--- src/rtl/dsp_mem_banks.sv ---
// ---------------------------------------------------------------------------
// dsp_mem_banks
//
// Purpose:
//   Two independent single-write / single-read register-file banks of depth
//   D = 2^(A-1), words of W bits. After reset an internal sweep writes zero
//   to every index of both banks, one index per cycle. Only after the sweep
//   does the block accept writes and produce read data. Writes that arrive
//   during the sweep are discarded and recorded in a sticky flag.
//
// Widths:
//   A = `MEM_ADDR_LEN, W = `REG_WORD_LEN. These normally come from
//   definitions.v. When that file has not been compiled first, the defaults
//   below are used: A = 8, W = 16.
//
// Optional feature:
//   DSP_MEM_BYPASS_EN
//     Defined:   a read and a write to the same bank and index in the same
//                cycle return the new write data (write-first).
//     Undefined: the read returns the previously stored word (read-first).
//
// Ports:
//   clk           in   1  single clock, rising edge
//   rst           in   1  synchronous active-high reset
//   read_addr_1   in   A  bank-1 read address, MSB ignored
//   read_addr_2   in   A  bank-2 read address, MSB ignored
//   write_addr_2  in   A  write address, MSB selects bank (0 = 1, 1 = 2)
//   write_en      in   1  write strobe
//   write_data    in   W  write data
//   read_data_1   out  W  registered bank-1 read data
//   read_data_2   out  W  registered bank-2 read data
//   mem_ready     out  1  sweep finished, accesses accepted
//   wr_drop       out  1  sticky: a write arrived while not ready
// ---------------------------------------------------------------------------
`ifndef MEM_ADDR_LEN
`define MEM_ADDR_LEN 8
`endif
`ifndef REG_WORD_LEN
`define REG_WORD_LEN 16
`endif

module dsp_mem_banks #(
    parameter int A = `MEM_ADDR_LEN,
    parameter int W = `REG_WORD_LEN
) (
    input  logic         clk,
    input  logic         rst,
    input  logic [A-1:0] read_addr_1,
    input  logic [A-1:0] read_addr_2,
    input  logic [A-1:0] write_addr_2,
    input  logic         write_en,
    input  logic [W-1:0] write_data,
    output logic [W-1:0] read_data_1,
    output logic [W-1:0] read_data_2,
    output logic         mem_ready,
    output logic         wr_drop
);

    localparam int IW = A - 1;
    localparam int D  = 1 << IW;

    typedef enum logic {
        CLEAR = 1'b0,
        READY = 1'b1
    } state_e;

    state_e         state_q, state_d;
    logic [IW-1:0]  clrIdx_q, clrIdx_d;

    logic [W-1:0]   bank1_q [D];
    logic [W-1:0]   bank2_q [D];

    logic [W-1:0]   rdData1_q, rdData1_d;
    logic [W-1:0]   rdData2_q, rdData2_d;
    logic           wrDrop_q, wrDrop_d;

    logic           clearWe;
    logic           userWe;
    logic           dropEvent;
    logic           isReady;

    logic [IW-1:0]  rdIdx1;
    logic [IW-1:0]  rdIdx2;
    logic [IW-1:0]  wrIdx;
    logic           wrBank;

    // Read-address MSBs carry no meaning for a single bank.
    logic           unusedAddrMsbs;

    assign rdIdx1         = read_addr_1[IW-1:0];
    assign rdIdx2         = read_addr_2[IW-1:0];
    assign wrIdx          = write_addr_2[IW-1:0];
    assign wrBank         = write_addr_2[A-1];
    assign unusedAddrMsbs = read_addr_1[A-1] ^ read_addr_2[A-1];

    // -----------------------------------------------------------------------
    // FSM state register. Holding rst keeps clrIdx at 0, so the sweep always
    // starts from the beginning after any reset.
    // -----------------------------------------------------------------------
    always_ff @(posedge clk) begin
        if (rst) begin
            state_q  <= CLEAR;
            clrIdx_q <= '0;
        end else begin
            state_q  <= state_d;
            clrIdx_q <= clrIdx_d;
        end
    end

    // -----------------------------------------------------------------------
    // FSM next state. The sweep leaves CLEAR after writing the last index;
    // the counter then freezes instead of wrapping.
    // -----------------------------------------------------------------------
    always_comb begin
        state_d  = state_q;
        clrIdx_d = clrIdx_q;
        case (state_q)
            CLEAR: begin
                if (clrIdx_q == {IW{1'b1}}) begin
                    state_d = READY;
                end else begin
                    clrIdx_d = clrIdx_q + 1'b1;
                end
            end
            READY: begin
                state_d = READY;
            end
            default: begin
                state_d = CLEAR;
            end
        endcase
    end

    // -----------------------------------------------------------------------
    // FSM outputs. Array writes are gated with rst so a write presented in a
    // reset cycle is lost rather than landing in the array.
    // -----------------------------------------------------------------------
    always_comb begin
        isReady   = (state_q == READY);
        clearWe   = (state_q == CLEAR) && !rst;
        userWe    = (state_q == READY) && write_en && !rst;
        dropEvent = (state_q == CLEAR) && write_en;
    end

    // -----------------------------------------------------------------------
    // Storage arrays, deliberately without reset: only the sweep zeroes them.
    // -----------------------------------------------------------------------
    always_ff @(posedge clk) begin
        if (clearWe) begin
            bank1_q[clrIdx_q] <= '0;
            bank2_q[clrIdx_q] <= '0;
        end else if (userWe) begin
            if (wrBank) begin
                bank2_q[wrIdx] <= write_data;
            end else begin
                bank1_q[wrIdx] <= write_data;
            end
        end
    end

    // -----------------------------------------------------------------------
    // Read-data next value. With the bypass enabled, a colliding write in the
    // same bank forwards write_data instead of the stale array word.
    // -----------------------------------------------------------------------
    always_comb begin
        rdData1_d = bank1_q[rdIdx1];
        rdData2_d = bank2_q[rdIdx2];
`ifdef DSP_MEM_BYPASS_EN
        if (userWe && !wrBank && (wrIdx == rdIdx1)) begin
            rdData1_d = write_data;
        end
        if (userWe && wrBank && (wrIdx == rdIdx2)) begin
            rdData2_d = write_data;
        end
`endif
    end

    // -----------------------------------------------------------------------
    // Read-data registers, forced to zero until the sweep is complete.
    // -----------------------------------------------------------------------
    always_ff @(posedge clk) begin
        if (rst || !isReady) begin
            rdData1_q <= '0;
            rdData2_q <= '0;
        end else begin
            rdData1_q <= rdData1_d;
            rdData2_q <= rdData2_d;
        end
    end

    // -----------------------------------------------------------------------
    // Sticky dropped-write flag; only reset clears it.
    // -----------------------------------------------------------------------
    always_comb begin
        wrDrop_d = wrDrop_q | dropEvent;
    end

    always_ff @(posedge clk) begin
        if (rst) begin
            wrDrop_q <= 1'b0;
        end else begin
            wrDrop_q <= wrDrop_d;
        end
    end

    assign read_data_1 = rdData1_q;
    assign read_data_2 = rdData2_q;
    assign mem_ready   = isReady;
    assign wr_drop     = wrDrop_q;

endmodule
--- config.mk ---
export PLATFORM = asap7
export DESIGN_NAME = dsp_mem_banks
export DESIGN_NICKNAME = d
export VERILOG_FILES = /design/src/rtl/dsp_mem_banks.sv
export SDC_FILE = /design/constraint.sdc
export NUM_CORES = 2
export LEC_CHECK = 0
export BUFFER_PORTS_ARGS = -buffer_cell BUFx2_ASAP7_75t_R
export CAP_MARGIN = 20
export CORE_ASPECT_RATIO = 1.25
export CORE_UTILIZATION = 30
export CORNER = BC
export CTS_CLUSTER_SIZE = 28
export DETAILED_ROUTE_END_ITERATION = 10
export SKIP_CTS_REPAIR_TIMING = 1
export SYNTH_ARGS = -nofsm -noshare
export SYNTH_HDL_FRONTEND = slang
export SYNTH_SLANG_ARGS = --single-unit
--- constraint.sdc ---
# times in ps, capacitances in fF
create_clock -name clk -period 390 [get_ports clk]
set_input_delay 39 -clock clk [delete_from_list [all_inputs] [get_ports clk]]
set_output_delay 39 -clock clk [all_outputs]
set_load 5 [all_outputs]
==> impl_metrics.toml <==
[setup_path]
setup.reg_to_reg.worst_slack_ps = 6
reg2reg_from = "mem_ready$_SDFF_PP0_"
cp.arrival_ps = 495
worst-path-max-fanout = 43
startpoint = "mem_ready$_SDFF_PP0_"
cp-end-kind = "flip-flop"
critical_path_required_ps = 501
timing.setup.critical_path_class = "reg2reg"
cp-start-kind = "flip-flop"

[logic_synthesis]
syn_avg_cell_area_um2 = 0.128
synth_area_leader_cell = "DFFHQNx1"
synth_top_area_frac = 0.427
syn-instance-count = 21999
ys.warnings.count = 1
synth.area.top_cells = "DFFHQNx1, NAND2x1, OA21x2, OA211x2, AO21x1"
synthesized_area_fraction_occupied_by_and_or_nand_nor_cells = 0.233
synthFlopType = "DFFHQNx1"
cell_with_the_most_instances_after_synthesis = "NAND2x1"
synth_fa_ha_area_frac = 0
yosys-top-cells-count = "NAND2x1, DFFHQNx1, OA21x2, AO21x1, BUFx2"
ys_seq_elements = 4137
combinational_family_with_the_most_area_after_synthesis = "compound AO/OA/AOI/OAI gates"
synth.distinct_cells = 44
synthesized_area_fraction_occupied_by_ao_oa_aoi_and_oai_cells = 0.256
mappedNetlistNets = 22042
synth.cell_area_mm2 = 0.00282
asyncSetResetFlopFracSynth = 0
seq_area_frac_synth = 0.427
synth_xor_area_frac = 0.000170

[clock_network]
cts_buffer_depth = 4
ctsRootBufferMaster = "BUFx24"
htree_num_levels = 4
clk_pin_slew_ps = 22
tritoncts = "built"
cts_made_buffers = 217
cts.sinks = 4137
clk-insertion-delay-late_ps = 125

[sta]
setup_viol = 0
final_min_period_over_clock_period = 0.985
drv_slew = 0
rsz0062_at_grt = "no"
finalWorstPathRequiredPeriod_ps = 384
final.setup.tns_ps = 0
worstMarginPinSlew_ps = 238
setup_ws_ps = 5.69
hold_viol = 0
achievable-frequency_ghz = 2.60
relSlewSlack = 0.255
finalClockSkew_ps = 12.1

[power_and_ir_drop]
power.static_leakage_nw = 2140
power_density_mw_per_mm2 = 11700
finalPower_mw = 34.6
worst_ir_drop_vdd_uv = 9120

[hold_path]
startpoint_of_the_most_critical_hold_path = "write_data[11]"
timing.hold.worst.class = "in2reg"

[global_route]
gr-usage-all-layers = 0.0923
grt_pass1_wl_um = 111000
first_global_vias = 167542
grt_max_degree = 89
grt_remaining_overflow = 0

[layout]
layout-drive-gt1-share = 0.325
number_of_diodes_added_for_antenna_fixing = 0
nets = 21265
area.growth.synth_to_final_pct = 4.39

[routing]
vias_per_cell = 8.73
wl_m4_um = 7260
detailedRoute.firstIterationViolations = 4737
drcViolationCount = 0
vias = 199099
final_antenna_net_count = 0
firstDrtPassIters = 5
drt-m2-wl_um = 29500
drt-total-wl_um = 79100
routed_wire_length_per_instance_um = 3.47
wl_m3_um = 40600

[floorplanning]
die_w_um = 88.8
core-area_mm2 = 0.00939
die-height_um = 110
std_cell_rows = 401
design.portCount = 77
die_area_mm2 = 0.00980
start_util = 0.301

[place]
placement.setup.worst_slack_ps = 1.38
placer_congestion_estimate = 0.593
port_buffers = 74
post-dp-hpwl_um = 51100

[job]
drv_cap = 0

[run_status]
outcome = "finished clean"
## routing by layer
layer,up-vias,share of wire,GRT usage
M5,8,0.023,0.0143
M3,11291,0.51,0.202
M2,114664,0.37,0.210
M7,-,0,0
M4,778,0.092,0.0186
M1,72358,-,-
M6,0,0.00013,0
## registers in the layout, summed over array words and instances, names as in the netlist
name	flops
mem_ready	1
wr_drop	1
bank1_q	2048
clrIdx_q	7
read_data_1	16
bank2_q	2048
read_data_2	16
## final timing paths
kind                                     end  cells after the start
setup reg to reg   bank1_q[127][6]$_DFFE_PP_                      8
setup / recovery   bank1_q[127][6]$_DFFE_PP_                      8
hold reg to reg   bank2_q[109][15]$_DFFE_PP_                      1
hold / removal      bank2_q[8][11]$_DFFE_PP_                      4
## stage by stage
| stage | instance area (um^2) | hold WS [ps] | instances | utilization |
|---|---|---|---|---|
| 6_report | 2950 | 9.62 | 22796 | 0.314 |
| 5_1_grt | 2950 | 0.721 | 22796 | 0.314 |
| 4_1_cts | 2940 | -97.9 | 22726 | 0.313 |
| 3_5_place_dp | 2820 | 35.8 | 22339 | 0.300 |
| 3_3_place_gp | 2820 | 35.2 | 22339 | 0.300 |
| 2_1_floorplan | 2820 | 34.3 | 21999 | - |
## critical path: stages (launching register included)
cell and delay (ps):
DFFHQNx1 58, NOR2x2 18, AND3x1 45, OAI21x1 40
AND4x1 40, BUFx6f 26, NAND2x2 58, NAND2x1 22
OA21x2 18
## cells by family (layout without fill, tap and decap cells)
kind of cell | count (synthesis) | count (layout)
xor gates and xnor gates | 3 | 3
and+or+nand+nor | 7325 | 7325
buffers and inverters | 3637 | 3028
DFF | 4137 | 4137
AOI/OAI and AO/OA | 6897 | 6897
## cells in the final DEF, fill, tap and decap left out, types with 379 or more instances in the layout
master and instances:
AND2x2 399, AND3x1 1109, OA211x2 1583, OR4x1 401, AO21x1 2024, NOR2x1 494
INVx1 1410, NAND2x1 4280, BUFx3 701, DFFHQNx1 4137, BUFx6f 379, OA21x2 2766
## cell type report
type,instances,area (um^2)
clock buffers,359,120
clock inverters,28,5.44
fillers,40291,6440
inverters,1419,62.4
multi-input cells,14225,1380
flip-flops and latches,4137,1210
well taps,1406,41.0
repair buffers,1222,128
## power breakdown
group | leakage [nW] | total, mW | switching, mW | internal (mW)
sequential | 563 | 16.7 | 0.240 | 16.4
clock | 125 | 15.2 | 5.99 | 9.18
combinational | 1460 | 2.72 | 1.42 | 1.31
total | 2140 | 34.6 | 7.65 | 26.9
Note: power is estimated with default switching activity, not from simulation.
